`config.mk`:
```
export PLATFORM = asap7
export DESIGN_NAME = uart_sdram_bridge
export DESIGN_NICKNAME = d
export VERILOG_FILES = /design/src/rtl/uart_sdram_bridge.sv
export SDC_FILE = /design/constraint.sdc
export NUM_CORES = 1
export LEC_CHECK = 0
export BUFFER_PORTS_ARGS = -buffer_cell BUFx2_ASAP7_75t_R
export CAP_MARGIN = 40
export CORE_MARGIN = 3
export CORE_UTILIZATION = 64
export CORNER = BC
export DETAILED_ROUTE_END_ITERATION = 8
export GPL_TIMING_DRIVEN = 0
export PLACE_DENSITY = 0.95
export SETUP_SLACK_MARGIN = 15.0
export SLEW_MARGIN = 20
export SYNTH_ARGS = -nofsm -noshare
export SYNTH_HDL_FRONTEND = slang
export SYNTH_SLANG_ARGS = --single-unit
```
`constraint.sdc`:
```
# times in ps, capacitances in fF
create_clock -name clk_100MHz -period 420 [get_ports clk_100MHz]
set_clock_uncertainty 15 [all_clocks]
set_input_delay 42 -clock clk_100MHz [delete_from_list [all_inputs] [get_ports clk_100MHz]]
set_output_delay 42 -clock clk_100MHz [all_outputs]
set_load 0.5 [all_outputs]
```
`src/rtl/uart_sdram_bridge.sv`:
```
`default_nettype none
// uart_sdram_bridge: decodes 'R' + 24-bit address frames from a UART, reads one
// SDRAM word and returns it high byte first; failures answer 0x3F or 0xEE.
module uart_sdram_bridge #(
    parameter int unsigned RD_TIMEOUT   = 255,
    parameter int unsigned BYTE_TIMEOUT = 1000000
) (
    input  logic        clk_100MHz,
    input  logic        rst_n,
    input  logic [7:0]  rx_data,
    input  logic        rx_valid,
    output logic [7:0]  tx_data,
    output logic        tx_start,
    input  logic        tx_busy,
    output logic [23:0] addr,
    output logic        rd_req,
    input  logic [15:0] rd_data,
    input  logic        rd_ready,
    output logic        busy,
    output logic        err
);

    localparam logic [31:0] C_BYTE_LAST = 32'(BYTE_TIMEOUT - 1);
    localparam logic [31:0] C_RD_LAST   = 32'(RD_TIMEOUT - 1);
    localparam logic [7:0]  C_CMD_READ  = 8'h52;
    localparam logic [7:0]  C_ERR_CMD   = 8'h3F;
    localparam logic [7:0]  C_ERR_RD    = 8'hEE;

    typedef enum logic [2:0] {
        IDLE   = 3'd0,
        ADDR   = 3'd1,
        REQ    = 3'd2,
        TX_HI  = 3'd3,
        TX_LO  = 3'd4,
        TX_ERR = 3'd5
    } state_t;

    // Transmit phases: wait for idle line, guard cycle, wait for frame done.
    typedef enum logic [1:0] {
        PH_START = 2'd0,
        PH_GUARD = 2'd1,
        PH_DRAIN = 2'd2
    } tx_ph_t;

    state_t      state_q, state_d;
    tx_ph_t      tx_ph_q, tx_ph_d;
    logic [1:0]  cnt_q, cnt_d;
    logic [15:0] shift_q, shift_d;
    logic [23:0] addr_q, addr_d;
    logic        rd_req_q, rd_req_d;
    logic [15:0] hold_q, hold_d;
    logic [7:0]  tx_data_q, tx_data_d;
    logic [31:0] timer_q, timer_d;
    logic        err_q, err_d;
    logic        busy_q;
    logic        in_tx;

    assign in_tx    = (state_q == TX_HI) || (state_q == TX_LO) || (state_q == TX_ERR);
    assign tx_start = in_tx && (tx_ph_q == PH_START) && !tx_busy;

    assign tx_data = tx_data_q;
    assign addr    = addr_q;
    assign rd_req  = rd_req_q;
    assign busy    = busy_q;
    assign err     = err_q;

    always_ff @(posedge clk_100MHz or negedge rst_n) begin
        if (!rst_n) begin
            state_q   <= IDLE;
            tx_ph_q   <= PH_START;
            cnt_q     <= 2'd0;
            shift_q   <= 16'd0;
            addr_q    <= 24'd0;
            rd_req_q  <= 1'b0;
            hold_q    <= 16'd0;
            tx_data_q <= 8'd0;
            timer_q   <= 32'd0;
            err_q     <= 1'b0;
            busy_q    <= 1'b0;
        end else begin
            state_q   <= state_d;
            tx_ph_q   <= tx_ph_d;
            cnt_q     <= cnt_d;
            shift_q   <= shift_d;
            addr_q    <= addr_d;
            rd_req_q  <= rd_req_d;
            hold_q    <= hold_d;
            tx_data_q <= tx_data_d;
            timer_q   <= timer_d;
            err_q     <= err_d;
            busy_q    <= (state_d != IDLE);
        end
    end

    always_comb begin
        state_d   = state_q;
        tx_ph_d   = tx_ph_q;
        cnt_d     = cnt_q;
        shift_d   = shift_q;
        addr_d    = addr_q;
        rd_req_d  = rd_req_q;
        hold_d    = hold_q;
        tx_data_d = tx_data_q;
        timer_d   = timer_q;
        err_d     = 1'b0;

        case (state_q)
            IDLE: begin
                if (rx_valid) begin
                    if (rx_data == C_CMD_READ) begin
                        cnt_d   = 2'd0;
                        timer_d = 32'd0;
                        state_d = ADDR;
                    end else begin
                        err_d     = 1'b1;
                        tx_data_d = C_ERR_CMD;
                        tx_ph_d   = PH_START;
                        state_d   = TX_ERR;
                    end
                end
            end

            ADDR: begin
                // Expiry wins over a byte arriving in the same cycle.
                if (timer_q == C_BYTE_LAST) begin
                    err_d   = 1'b1;
                    state_d = IDLE;
                end else if (rx_valid) begin
                    shift_d = {shift_q[7:0], rx_data};
                    cnt_d   = cnt_q + 2'd1;
                    timer_d = 32'd0;
                    if (cnt_q == 2'd2) begin
                        addr_d   = {shift_q, rx_data};
                        rd_req_d = 1'b1;
                        state_d  = REQ;
                    end
                end else begin
                    timer_d = timer_q + 32'd1;
                end
            end

            REQ: begin
                err_d = rx_valid;
                if (rd_ready) begin
                    hold_d    = rd_data;
                    tx_data_d = rd_data[15:8];
                    rd_req_d  = 1'b0;
                    tx_ph_d   = PH_START;
                    state_d   = TX_HI;
                end else if (timer_q == C_RD_LAST) begin
                    rd_req_d  = 1'b0;
                    err_d     = 1'b1;
                    tx_data_d = C_ERR_RD;
                    tx_ph_d   = PH_START;
                    state_d   = TX_ERR;
                end else begin
                    timer_d = timer_q + 32'd1;
                end
            end

            TX_HI, TX_LO, TX_ERR: begin
                err_d = rx_valid;
                case (tx_ph_q)
                    PH_START: if (!tx_busy) tx_ph_d = PH_GUARD;
                    PH_GUARD: tx_ph_d = PH_DRAIN;
                    default: begin
                        if (!tx_busy) begin
                            tx_ph_d = PH_START;
                            if (state_q == TX_HI) begin
                                tx_data_d = hold_q[7:0];
                                state_d   = TX_LO;
                            end else begin
                                state_d = IDLE;
                            end
                        end
                    end
                endcase
            end

            default: state_d = IDLE;
        endcase
    end

endmodule
`default_nettype wire

```
[After elaboration in Yosys (flattened, before gate mapping)]
Index checks and enable logic that the tools add are counted.
Operators by class
  mux-type cells: 51
  reductions and logical operators: 22
  bitwise operators: 1
  equality and inequality tests: 24
  add/subtract/negate cells: 2
Operator list (count)
  $mux 32: 6
  $pmux 32 s3: 1
  $mux 8: 7
  $add 32x1->32 const B: 1
  $eq 32x20->1 const B: 1
  $eq 32x8->1 const B: 1
  $mux 3: 10
  $pmux 8 s3: 1
  $ne 2x2->1 const B: 11
  $mux 2: 10
  $pmux 3 s4: 1
  $reduce_and 6->1: 2
  $mux 1: 10
  $reduce_and 5->1: 2
  $ne 3x3->1 const B: 3
  $reduce_bool 3->1: 3
  $eq 8x7->1 const B: 1
  $pmux 2 s2: 2
  $reduce_and 7->1: 1
  $eq 3x2->1 const B: 2
  $eq 3x3->1 const B: 2
  $pmux 2 s3: 1
  $pmux 1 s4: 1
  $reduce_and 4->1: 1
  16 further kinds: 19
Word-level totals
  word-level logic and storage cells: 111
  bits in registers: 98
  output and inout bits: 36
  input bits: 29

[Logic depth before layout (Yosys ltp)]
Gate-level depths: netlist (run 1).
  depth after elaboration: 6
  mapped depth: 10
  mapped depth without buffers: 6

[Worst setup path before layout (run 1)]
Ideal clock, no wire load.
  path type: reg2reg
  from: register timer_q[2]
  to: register timer_q[25]
  stages on the path, launching flop included: 10
  setup slack: 140.3 ps
  data arrival time: 250.1 ps
  data required time: 390.4 ps
  library setup time: 14.6 ps
  cells stage by stage: DFFASRHQNx1 -> OR4x1 -> OR3x1 -> BUFx3 -> OR5x1 -> BUFx3 -> NAND2x1 -> BUFx3 -> AND5x1 -> AO21x2
Between the ends
  cells in the longest elaborated chain, start to end: 4
  elaborated cells between the ends (all ways): 11
RTL lines
  start: declaration: RTL line 53  | logic [31:0] timer_q, timer_d;
  start signal: assignment: RTL line 89  | timer_q <= timer_d;
  $add 32x1->32: RTL line 138, 157
  $mux 32 (on tied branches): RTL line 150, 128
  $mux 32 (on tied branches): RTL line 144, 125
  $pmux 32 s3: RTL line 107  | case (state_q)
Several ways; a longest one is shown, not always the timed one. The select of a mux whose other input is x is not followed.
A chain may end at the register's enable or synchronous reset.

[Worst setup path after layout (run 1)]
  from: register timer_q[2]
  to: register timer_q[10]
Same word-level chain as after synthesis.

==> results by group, run 1 <==
Run status
  • Status: completed

Drt
  • Post-DR wirelength/cell: 2.056 um
  • DRT M2 WL: 496 um
  • M3 wire length: 866 um
  • Pre-antenna DRT Iters: 4
  • First DRT Iteration DRCs: 167
  • Via count: 5790
  • Drt total wl: 1647 um
  • Residual DRC: 0
  • Vias per cell: 7.228
  • DR WL M4: 226 um
  • Remaining antenna violation count: 0

Finish
  • Finished Layout Cells: 801
  • # nets final: 748
  • Share of layout cells above drive strength 1: 30.01%
  • Area Growth Syn to Fin: 19.86%
  • Final instance area: 91.18 sq um
  • ANT cells: 0

Clocking
  • CTS Buf Count: 9
  • Postcts setup bufs: 0
  • Clock insertion delay at the later pin of the skew report: 50 ps
  • Root Driver: BUFx4
  • Num Clock Sinks: 98
  • Max clock buf depth: 2
  • Clock transition at path regs: 22 ps
  • TritonCTS clock tree: done
  • H-tree Lvls: 3

Yosys
  • Seq/Total Area, Yosys: 48.83%
  • Yosys warnings: 1
  • Post-synth top area share: 48.83%
  • Distinct cell type count after synthesis: 32
  • Async SR Flop Fraction: 100.0%
  • #FFs+latches synth: 98
  • Syn Inst Count: 523
  • Synth area leaders: DFFASRHQNx1 49%, OA21x2 5.0%, INVx1 4.3%
  • Most common flop cell mapped by yosys: DFFASRHQNx1
  • Avg Cell Area, Syn: 0.1455 sq um
  • Biggest area consumer among synthesized cells: DFFASRHQNx1
  • Post-Syn Area: 76.08 sq um

Timing
  • Final worst-path cycle share: 71.97%
  • Fin crit period: 302.3 ps
  • RSZ-0062 raised after global routing: false
  • Slew HR: 78.37%
  • Slew at the pin closest to its max-slew limit: 69.21 ps
  • Max-slew violation count: 0
  • Final Hold Vio Count: 0
  • Hold_ws: 2.528 ps
  • F_max: 3.308 GHz
  • Final Setup Violations: 0
  • Setup TNS: 0 ps

Placed design
  • GPL Wtd Cong: 0.5652
  • Post-DP HPWL: 1236 um
  • Post-DP Area: 87.77 sq um
  • Number of port buffers: 62
  • Cell count after placement: 762

Floorplan
  • Die Area: 285.7 sq um
  • Die H: 16.90 um
  • Core area: 114.3 sq um
  • Row Count: 39
  • Die width: 16.90 um
  • Initial Util: 66.56%
  • # IOs: 65

Hold path
  • Hold wc startpoint: rx_data[6]
  • Hold Crit Class: primary input to flop
  • Worst hold endpoint: shift_q[6]
  • Min-Delay Path Depth: 3

Setup path
  • WS Path Type: flop to flop
  • Reg-to-reg endpoint: timer_q[10]
  • Startpoint class of the critical path: flop
  • Crit. End Element: flop
  • Crit-path max cell delay: 58 ps
  • Crit path top cell by count: BUFx3
  • Reg-to-Reg Start: timer_q[2]
  • Worst r2r path cells: 9
  • Arr. time, crit path: 322 ps
  • Worst EP required: 440 ps
  • Slowest library cell on the worst path: DFFASRHQNx1
  • Crit path cell chain: OR4x1 -> OR3x1 -> BUFx3 -> OR5x1 -> BUFx3 -> NAND2x1 -> BUFx3 -> BUFx3 -> AND3x1
  • Flop2flop setup slack: 118 ps
  • CP max FO: 10

GRT
  • M3 GRT Util: 14.83%
  • Gr usage total: 6.874%
  • Global-route wire length before repair: 2610 um
  • Largest net degree at the start of global routing: 51
  • Number of global-route vias before repair: 5257
  • GRT overflow: 0
  • Grt peak-use layer: M3
  • M2 Track Usage GR: 14.11%
  • GR Util M4: 2.451%

Job
  • Max Cap Viol: 0

Power
  • Final Power: 1.443 mW
  • Worst vdd ir: 10.65 mV
  • Pwr per Cell Area: 15820 nW/um^2
  • Pleak: 43.65 nW
kinds of logic (layout without fill, tap and decap cells):
logic type / count (synthesis) / count (layout) / synth area share (%)
xor+xnor: 4 / 4 / 0.8432
other cells: 1 / 98 / 0.05749
flops: 98 / 98 / 48.83
compound gates: 136 / 136 / 19.97
buf+inv: 102 / 205 / 7.206
simple gates: 182 / 182 / 23.09
state kept, by name (all words and copies together) (netlist names):
| name | count |
|---|---|
| cnt_q | 2 |
| state_q | 3 |
| addr | 24 |
| hold_q | 8 |
| shift_q | 16 |
| rd_req | 1 |
| tx_ph_q | 2 |
| err | 1 |
| timer_q | 32 |
| busy | 1 |
| tx_data | 8 |
worst max path at each step:
stage | slack, ps | startpoint | cells past startpoint | endpoint
floorplan | 140 | timer_q[2] | 9 | timer_q[25]
global placement | 128 | timer_q[2] | 8 | shift_q[4]
detailed placement | 126 | timer_q[2] | 8 | shift_q[4]
CTS | 121 | timer_q[2] | 9 | timer_q[10]
global route | 112 | timer_q[2] | 8 | shift_q[4]
finish | 118 | timer_q[2] | 9 | timer_q[10]
layout make-up:
cell class	count	area, sq um
flip-flops and latches	98	37.15
tie cells	98	4.287
well taps	78	2.274
repair buffers	88	6.926
clock inverters	5	0.6707
multi-input cells	322	33.40
inverters	74	3.237
fillers	462	23.11
plain buffers	28	2.245
clock buffers	10	0.9914
per-stage QoR:
step           setup slack (ps)  util (%)
6_report                  117.7     79.78
5_1_grt                   112.1     79.78
4_1_cts                   120.6     79.78
3_5_place_dp              126.3     76.80
3_3_place_gp              128.2     76.22
2_1_floorplan             140.3         -
Yosys cell counts (all sizes together) (18+ instances only):
cell and instances:
OA21 37, OAI21 22, INV 74, AND3 29, DFFASRHQN 98, NAND2 33, NOR2 22, AO21 35
OR4 19, AND2 18, BUF 28, OR3 19
timing repair:
| action | in CTS | in global routing |
|---|---|---|
| hold buffers | 24 | 0 |
| endpoints found under the hold margin | 65 | 0 |
| resized for setup | 0 | 0 |
where the power goes:
group	leakage, nW	total [mW]	switching (mW)	internal [mW]
Combinational	31.5	0.664	0.339	0.325
Clock	1.08	0.184	0.121	0.0632
Sequential	11.1	0.595	0.0938	0.501
Total	43.7	1.44	0.554	0.889
cell usage in the layout (no fill, tap or decap), types with 3 or more instances in the layout:
cell type    synthesis  final
NOR3x1               3      3
OR2x2                9      9
OR5x1                8      8
NAND3x1              6      6
AO31x2               3      3
OR3x1               19     19
OR4x1               19     19
TIEHIx1              1     98
BUFx3                4      5
INVx1               74     74
AOI21x1             14     14
BUFx4                0      9
NOR2x1              22     22
AND5x1               4      4
OAI21x1             22     22
NAND2x1             33     33
BUFx2               22    108
AND2x2              18     18
AND3x1              29     29
OA21x2              37     37
DFFASRHQNx1         98     98
AO32x1               3      3
AO21x1              34     34
AO221x1              4      4
AND4x1              11     11
OA211x2             12     12
AOI211x1             5      5
metal layers:
| metal | vias up | share of wire (%) |
|---|---|---|
| M2 | 3127 | 30 |
| M6 | 0 | 0 |
| M7 | - | 0 |
| M4 | 71 | 14 |
| M1 | 2086 | - |
| M3 | 506 | 53 |
| M5 | 0 | 3.5 |
critical path, delay by kind of cell, from the launching register on:
family | cells | cell delay, ps
buffers and inverters | 4 | 81
and+or+nand+nor | 5 | 131
DFF | 1 | 58
Note: power is estimated with default switching activity, not from simulation.
==> inputs of run 2 (changes only) <==
--- a/config.mk
+++ b/config.mk
@@ -5,14 +5,15 @@
 export SDC_FILE = /design/constraint.sdc
 export NUM_CORES = 1
 export LEC_CHECK = 0
+export ABC_AREA = 1
 export BUFFER_PORTS_ARGS = -buffer_cell BUFx2_ASAP7_75t_R
 export CAP_MARGIN = 40
 export CORE_MARGIN = 3
-export CORE_UTILIZATION = 64
+export CORE_UTILIZATION = 54
 export CORNER = BC
 export DETAILED_ROUTE_END_ITERATION = 8
 export GPL_TIMING_DRIVEN = 0
-export PLACE_DENSITY = 0.95
+export PLACE_DENSITY = 0.87
 export SETUP_SLACK_MARGIN = 15.0
 export SLEW_MARGIN = 20
 export SYNTH_ARGS = -nofsm -noshare
==> constraint.sdc (replaced) <==
# times in ps, capacitances in fF
create_clock -name clk_100MHz -period 260 [get_ports clk_100MHz]
set_clock_uncertainty 15 [all_clocks]
set_input_delay 26 -clock clk_100MHz [delete_from_list [all_inputs] [get_ports clk_100MHz]]
set_output_delay 26 -clock clk_100MHz [all_outputs]
set_load 0.5 [all_outputs]
==> run 2 against run 1 <==
Sequential power increased by 34%. Combinational power up 79%. Global-route usage fell by 0.090 points. Clock power rose by 89%. Synthesized cell count rose by 27%. Power is 62% higher. Flip-flop and latch count did not move. Final area is 30% higher. Clock-buffer cell count decreased by 1. Non-clock buffer count rose by 125. Core utilization fell by 5.2 points.
==> results by group, run 2 <==
Finish
  • # nets final: 1015 (+36%)
  • Area Growth Syn to Fin: 33.44%
  • Max reg flops: 32 (unchanged)
  • Final instance area: 118.5 sq um (+30%)
  • Area of the multi-input gates: 46.23 sq um (+38%)
  • Final core occ: 74.56% (-5.2 points)
  • Commonest non-fill, non-tap cell in the layout: BUFx2
  • Fillers: 618 (+34%)
  • Finished Layout Cells: 1083 (+35%)
  • ANT cells: 0 (unchanged)
  • Reg area: 37.15 sq um (unchanged)
  • Largest Register: timer_q
  • Share of layout cells above drive strength 1: 36.02% (+6.0 points)
  • Most frequent cells in the layout: 140 x BUFx2, 103 x NOR2x1, 98 x INVx1, 98 x DFFASRHQNx1, 98 x TIEHIx1

Yosys
  • Syn Inst Count: 662 (+27%)
  • Post-synth top area share: 41.83% (-7.0 points)
  • Most common flop cell mapped by yosys: DFFASRHQNx1
  • Biggest area consumer among synthesized cells: DFFASRHQNx1
  • Distinct cell type count after synthesis: 32 (unchanged)
  • Avg Cell Area, Syn: 0.1341 sq um (-7.8%)
  • Seq/Total Area, Yosys: 41.83% (-7.0 points)
  • Yosys warnings: 1 (unchanged)
  • #FFs+latches synth: 98 (unchanged)
  • Top-count cell post-synth: NOR2x1
  • Post-Syn Area: 88.81 sq um (+17%)
  • Synth area leaders: DFFASRHQNx1 42%, NOR2x1 11%, NAND2x1 6.7%
  • Synth cell count leaders: 116 x NOR2x1, 101 x INVx1, 98 x DFFASRHQNx1, 68 x NAND2x1, 59 x AO21x1
  • Async SR Flop Fraction: 100.0% (unchanged)

Floorplan
  • Die Area: 354.3 sq um (+24%)
  • Die width: 18.82 um (+11%)
  • Core area: 159.0 sq um (+39%)
  • Die H: 18.82 um (+11%)
  • Row Count: 46 (+18%)
  • Initial Util: 55.87% (-11 points)
  • # IOs: 65 (unchanged)

Placed design
  • GPL Wtd Cong: 0.5417 (-4.2%)
  • Worst slack, placed: -14.70 ps (-141.0 ps)
  • Post-DP HPWL: 1332 um (+7.8%)
  • Cell count after placement: 916 (+20%)
  • Number of port buffers: 63 (+1.6%)
  • Post-DP Area: 101.2 sq um (+15%)

Drt
  • Vias per cell: 6.546 (-9.4%)
  • Residual DRC: 0 (unchanged)
  • Post-DR wirelength/cell: 1.967 um (-4.3%)
  • First DRT Iteration DRCs: 178 (+6.6%)
  • Remaining antenna violation count: 0 (unchanged)
  • Via count: 7089 (+22%)
  • Drt total wl: 2130 um (+29%)
  • Pre-antenna DRT Iters: 3 (-1)

GRT
  • Largest net degree at the start of global routing: 41 (-20%)
  • Number of global-route vias before repair: 6362 (+21%)
  • GRT overflow: 0 (unchanged)
  • Gr usage total: 6.784% (-0.090 points)
  • Global-route wire length before repair: 3210 um (+23%)

Clocking
  • Clock transition at path regs: 29 ps (+7 ps)
  • Num Clock Sinks: 98 (unchanged)
  • Root Driver: BUFx4
  • Max clock buf depth: 2 (unchanged)
  • H-tree Lvls: 3 (unchanged)
  • CTS Buf Count: 9 (unchanged)
  • Clock insertion delay at the later pin of the skew report: 54 ps (+4 ps)
  • TritonCTS clock tree: done

Setup path
  • CP max FO: 8 (-2)
  • Worst EP required: 284 ps (-156 ps)
  • Arr. time, crit path: 275 ps (-47 ps)
  • Critical path depth: 11 (+2)
  • Crit. End Element: flop
  • WS Path Type: flop to flop
  • Flop2flop setup slack: 9 ps (-109 ps)
  • Crit path top cell by count: NAND2x2
  • Startpoint class of the critical path: flop
  • Top cell family by delay on the critical path: simple AND/OR/NAND/NOR gates
  • Crit path cell chain: BUFx3 -> NAND2x2 -> NOR3x1 -> NAND3x2 -> NOR2x2 -> NOR2x2 -> NAND2x2 -> BUFx3 -> NAND2x2 -> NOR2x1 -> NAND2x1
  • Worst r2r path cells: 11 (+2)
  • WP buf/inv: 2 (-2)
  • Crit-path max cell delay: 46 ps (-12 ps)
  • Slowest library cell on the worst path: DFFASRHQNx1

Job
  • Max Cap Viol: 0 (unchanged)

Timing
  • Max-slew violation count: 0 (unchanged)
  • Worst Slack Setup Final: 8.776 ps (-109.0 ps)
  • Final Hold Vio Count: 0 (unchanged)
  • RSZ-0062 raised after global routing: true
  • Final Setup Violations: 0 (unchanged)
  • Slew HR: 73.58% (-4.8 points)
  • Fin crit period: 251.2 ps (-51.04 ps)
  • Slew at the pin closest to its max-slew limit: 84.56 ps (+15.35 ps)
  • Final worst-path cycle share: 96.62% (+25 points)
  • Setup TNS: 0 ps (unchanged)
  • F_max: 3.981 GHz (+20%)

Run status
  • Status: completed

Hold path
  • Hold Crit Class: primary input to flop
  • Min-Delay Path Depth: 5 (+2)

Power
  • Worst vdd ir: 6.223 mV (-42%)
  • Pwr per Cell Area: 19740 nW/um^2 (+25%)
  • Pleak: 66.93 nW (+53%)
-- run 2: routing by layer --
metal	routed length (um)	global-route usage (%)
M2	722	15.06
M3	1113	14.12
M4	213	1.458
M5	81	2.101
M6	0	0
M7	0	0
-- run 2: logic make-up (layout without fill, tap and decap cells) --
kind of cell | count (synthesis) | after routing | synth area share, %
compound gates | 160 | 160 | 18.81
other cells | 1 | 98 | 0.04925
flops | 98 | 98 | 41.83
xor+xnor | 7 | 7 | 1.264
simple gates | 269 | 269 | 30.01
buf+inv | 127 | 359 | 8.028
-- run 2: cell type report --
type                    instances  share of cell area [%]
well taps                      92                   2.264
clock buffers                   9                  0.7751
inverters                     102                   3.851
tie cells                      98                   3.617
repair buffers                216                   15.07
multi-input cells             436                   39.01
flip-flops and latches         98                   31.35
clock inverters                 7                   1.341
plain buffers                  25                   2.719
-- run 2: worst reg2reg max path, delay by kind of cell (launching register included) --
family        cells  stage delay [ps]
buf+inv           2               49
flops             1               46
simple gates      9              126
-- run 2: final timing paths --
check | from | to
setup / recovery | timer_q[8] | busy
max in group asynchronous | rst_n | hold_q[3]
hold / removal | rd_data[15] | tx_data[7]
min in group asynchronous | rst_n | addr[19]
setup reg to reg | timer_q[8] | busy
hold reg to reg | tx_data[6] | tx_data[6]
-- run 2: stage by stage --
stage / power (mW) / hold slack, ps
2_1_floorplan: 1.569 / -5.904
3_3_place_gp: 1.776 / 23.01
3_5_place_dp: 1.793 / 17.69
4_1_cts: 2.230 / 1.016
5_1_grt: 2.419 / 1.655
6_report: 2.339 / 3.063
-- run 2: report_power, final --
| group | internal [mW] | switching [mW] |
|---|---|---|
| sequential | 0.682 | 0.117 |
| clock | 0.111 | 0.236 |
| combinational | 0.565 | 0.629 |
-- run 2: what timing repair did --
action                                  4_1_cts  5_1_grt
setup buffers                                56       17
resized for setup                            23       32
endpoints found under the setup margin       88       84
hold buffers                                 70        1
gates cloned                                  3        4
hold endpoints to repair                     93        1
pin swaps                                    13       15
==> inputs of run 3 (changes only) <==
--- a/config.mk
+++ b/config.mk
@@ -5,11 +5,11 @@
 export SDC_FILE = /design/constraint.sdc
 export NUM_CORES = 1
 export LEC_CHECK = 0
-export ABC_AREA = 1
+export ABC_AREA = 0
 export BUFFER_PORTS_ARGS = -buffer_cell BUFx2_ASAP7_75t_R
 export CAP_MARGIN = 40
 export CORE_MARGIN = 3
-export CORE_UTILIZATION = 54
+export CORE_UTILIZATION = 53
 export CORNER = BC
 export DETAILED_ROUTE_END_ITERATION = 8
 export GPL_TIMING_DRIVEN = 0
==> run 3 against run 2 <==
The flow now finishes with violations (setup timing). Final area fell by 12%. Largest power group unchanged. Largest cell class is now flip-flops and latches. Critical path type unchanged. Critical endpoint is now timer_q[25]. Worst setup slack worse by 22 ps. Flip-flop and latch count is the same.
==> results by group, run 3 (same netlist as run 1, synthesis figures left out) <==
Drt
  • Residual DRC: 0 (unchanged)
  • Via count: 6613 (-6.7%)
  • Vias per cell: 7.348 (+12%)
  • Pre-antenna DRT Iters: 4 (+1)
  • Post-DR wirelength/cell: 2.324 um (+18%)
  • Drt total wl: 2092 um (-1.8%)
  • Remaining antenna violation count: 0 (unchanged)
  • First DRT Iteration DRCs: 195 (+9.6%)

Floorplan
  • Initial Util: 54.91% (-0.96 points)
  • Row Count: 43 (-6.5%)
  • Die H: 17.98 um (-4.5%)
  • Core area: 138.6 sq um (-13%)
  • Die Area: 323.3 sq um (-8.8%)
  • Die width: 17.98 um (-4.5%)
  • # IOs: 65 (unchanged)

Setup path
  • Crit. End Element: flop
  • Worst r2r path cells: 10 (-1)
  • Worst EP required: 282 ps (-2 ps)
  • Reg-to-reg endpoint: timer_q[25]
  • Startpoint class of the critical path: flop
  • Flop2flop setup slack: -13 ps (-22 ps)
  • WS Path Type: flop to flop
  • Reg-to-Reg Start: timer_q[0]
  • CP startpoint: timer_q[0]
  • CP max FO: 6 (-2)
  • Arr. time, crit path: 295 ps (+20 ps)

Placed design
  • Cell count after placement: 770 (-16%)
  • GPL Wtd Cong: 0.5441 (+0.44%)
  • Post-DP Area: 89.73 sq um (-11%)
  • Post-DP HPWL: 1225 um (-8.0%)
  • Number of port buffers: 62 (-1.6%)

Timing
  • Fin crit period: 273.3 ps (+22.09 ps)
  • Final worst-path cycle share: 105.1% (+8.5 points)
  • Slew HR: 72.35% (-1.2 points)
  • Final Hold Vio Count: 0 (unchanged)
  • Max-slew violation count: 0 (unchanged)
  • Worst Slack Setup Final: -13.31 ps (-22.09 ps)
  • RSZ-0062 raised after global routing: true
  • Final Setup Violations: 61 (+61)
  • Slew at the pin closest to its max-slew limit: 88.49 ps (+3.930 ps)
  • F_max: 3.659 GHz (-8.1%)

GRT
  • Global-route wire length before repair: 2930 um (-8.7%)
  • GRT overflow: 0 (unchanged)
  • Number of global-route vias before repair: 5768 (-9.3%)
  • Largest net degree at the start of global routing: 43 (+4.9%)
  • Gr usage total: 6.923% (+0.14 points)

Clocking
  • Num Clock Sinks: 98 (unchanged)
  • Clock insertion delay at the later pin of the skew report: 52 ps (-2 ps)
  • H-tree Lvls: 3 (unchanged)
  • Max clock buf depth: 2 (unchanged)
  • Clock transition at path regs: 23 ps (-6 ps)
  • TritonCTS clock tree: done
  • CTS Buf Count: 9 (unchanged)
  • Root Driver: BUFx4

Finish
  • Final instance area: 104.6 sq um (-12%)
  • Most frequent cells in the layout: 139 x BUFx2, 98 x DFFASRHQNx1, 98 x TIEHIx1
  • Share of layout cells above drive strength 1: 42.26% (+6.2 points)
  • Final core occ: 75.49% (+0.94 points)
  • Commonest non-fill, non-tap cell in the layout: BUFx2
  • Fillers: 463 (-25%)
  • # nets final: 838 (-17%)
  • Max reg flops: 32 (unchanged)
  • Finished Layout Cells: 900 (-17%)
  • Largest Register: timer_q
  • ANT cells: 0 (unchanged)
  • Area Growth Syn to Fin: 37.49%

Power
  • Pleak: 59.46 nW (-11%)
  • Worst vdd ir: 13.36 mV (+110%)
  • Pwr per Cell Area: 25560 nW/um^2 (+29%)

Job
  • Max Cap Viol: 0 (unchanged)

Hold path
  • Hold Crit Class: primary input to async pin

Run status
  • Status: finished with violations
  • Failing checks: setup timing
## run 3: critical path: stages, from the launching register on
cell	delay, ps
DFFASRHQNx1	45
BUFx6f	16
OR4x1	26
OR3x1	25
BUFx3	18
OR5x1	29
BUFx6f	16
NAND2x2	11
BUFx6f	18
AND5x2	24
AO21x2	12
## run 3: per-layer routing
layer,global-route usage (%),wire [um],part of all wire [%]
M2,13.98,602,29
M3,15.20,1121,54
M4,1.809,261,12
M5,2.474,106,5.1
M6,0,0,0
M7,0,0,0
## run 3: power breakdown
| group | switching [mW] | internal, mW |
|---|---|---|
| registers | 0.164 | 0.809 |
| clock network | 0.217 | 0.107 |
| logic | 0.663 | 0.714 |
| total | 1.04 | 1.63 |
## run 3: how the worst max path moves through the flow
stage / to / slack (ps) / cells past startpoint
floorplan: timer_q[25] / -11 / 10
global placement: timer_q[10] / -25 / 10
detailed placement: timer_q[10] / -28 / 10
CTS: addr[21] / -9 / 9
global route: addr[8] / -18 / 9
finish: timer_q[25] / -13 / 10
## run 3: stage by stage
stage                     TNS [ps]  total power, mW  hold slack, ps  setup WS [ps]
after floorplan             -246.8            1.804          -5.904         -11.28
after global placement      -890.4            2.037           22.85         -24.51
after detailed placement     -1159            2.062           15.40         -27.82
after CTS                   -234.1            2.531           1.240         -8.992
after global routing        -796.7            2.748          0.7187         -17.81
final                       -495.2            2.673           2.771         -13.31
## run 3: layout make-up
cell class | count | area, sq um | area share, %
clock inverter | 6 | 0.8019 | 0.7667
buffer | 28 | 3.630 | 3.471
tap | 86 | 2.508 | 2.398
timing repair buffer | 176 | 15.21 | 14.54
multi-input combinational | 324 | 36.77 | 35.15
sequential | 98 | 37.15 | 35.52
inverter | 74 | 3.251 | 3.108
tie | 98 | 4.287 | 4.098
clock buffer | 10 | 0.9914 | 0.9479
## run 3: what timing repair did
action | in CTS | in global routing
setup buffers | 31 | 9
endpoints found under the setup margin | 80 | 85
pin swaps | 17 | 14
hold buffers | 68 | 0
cloned | 3 | 4
hold endpoints to repair | 133 | 0
gates resized for setup | 37 | 31
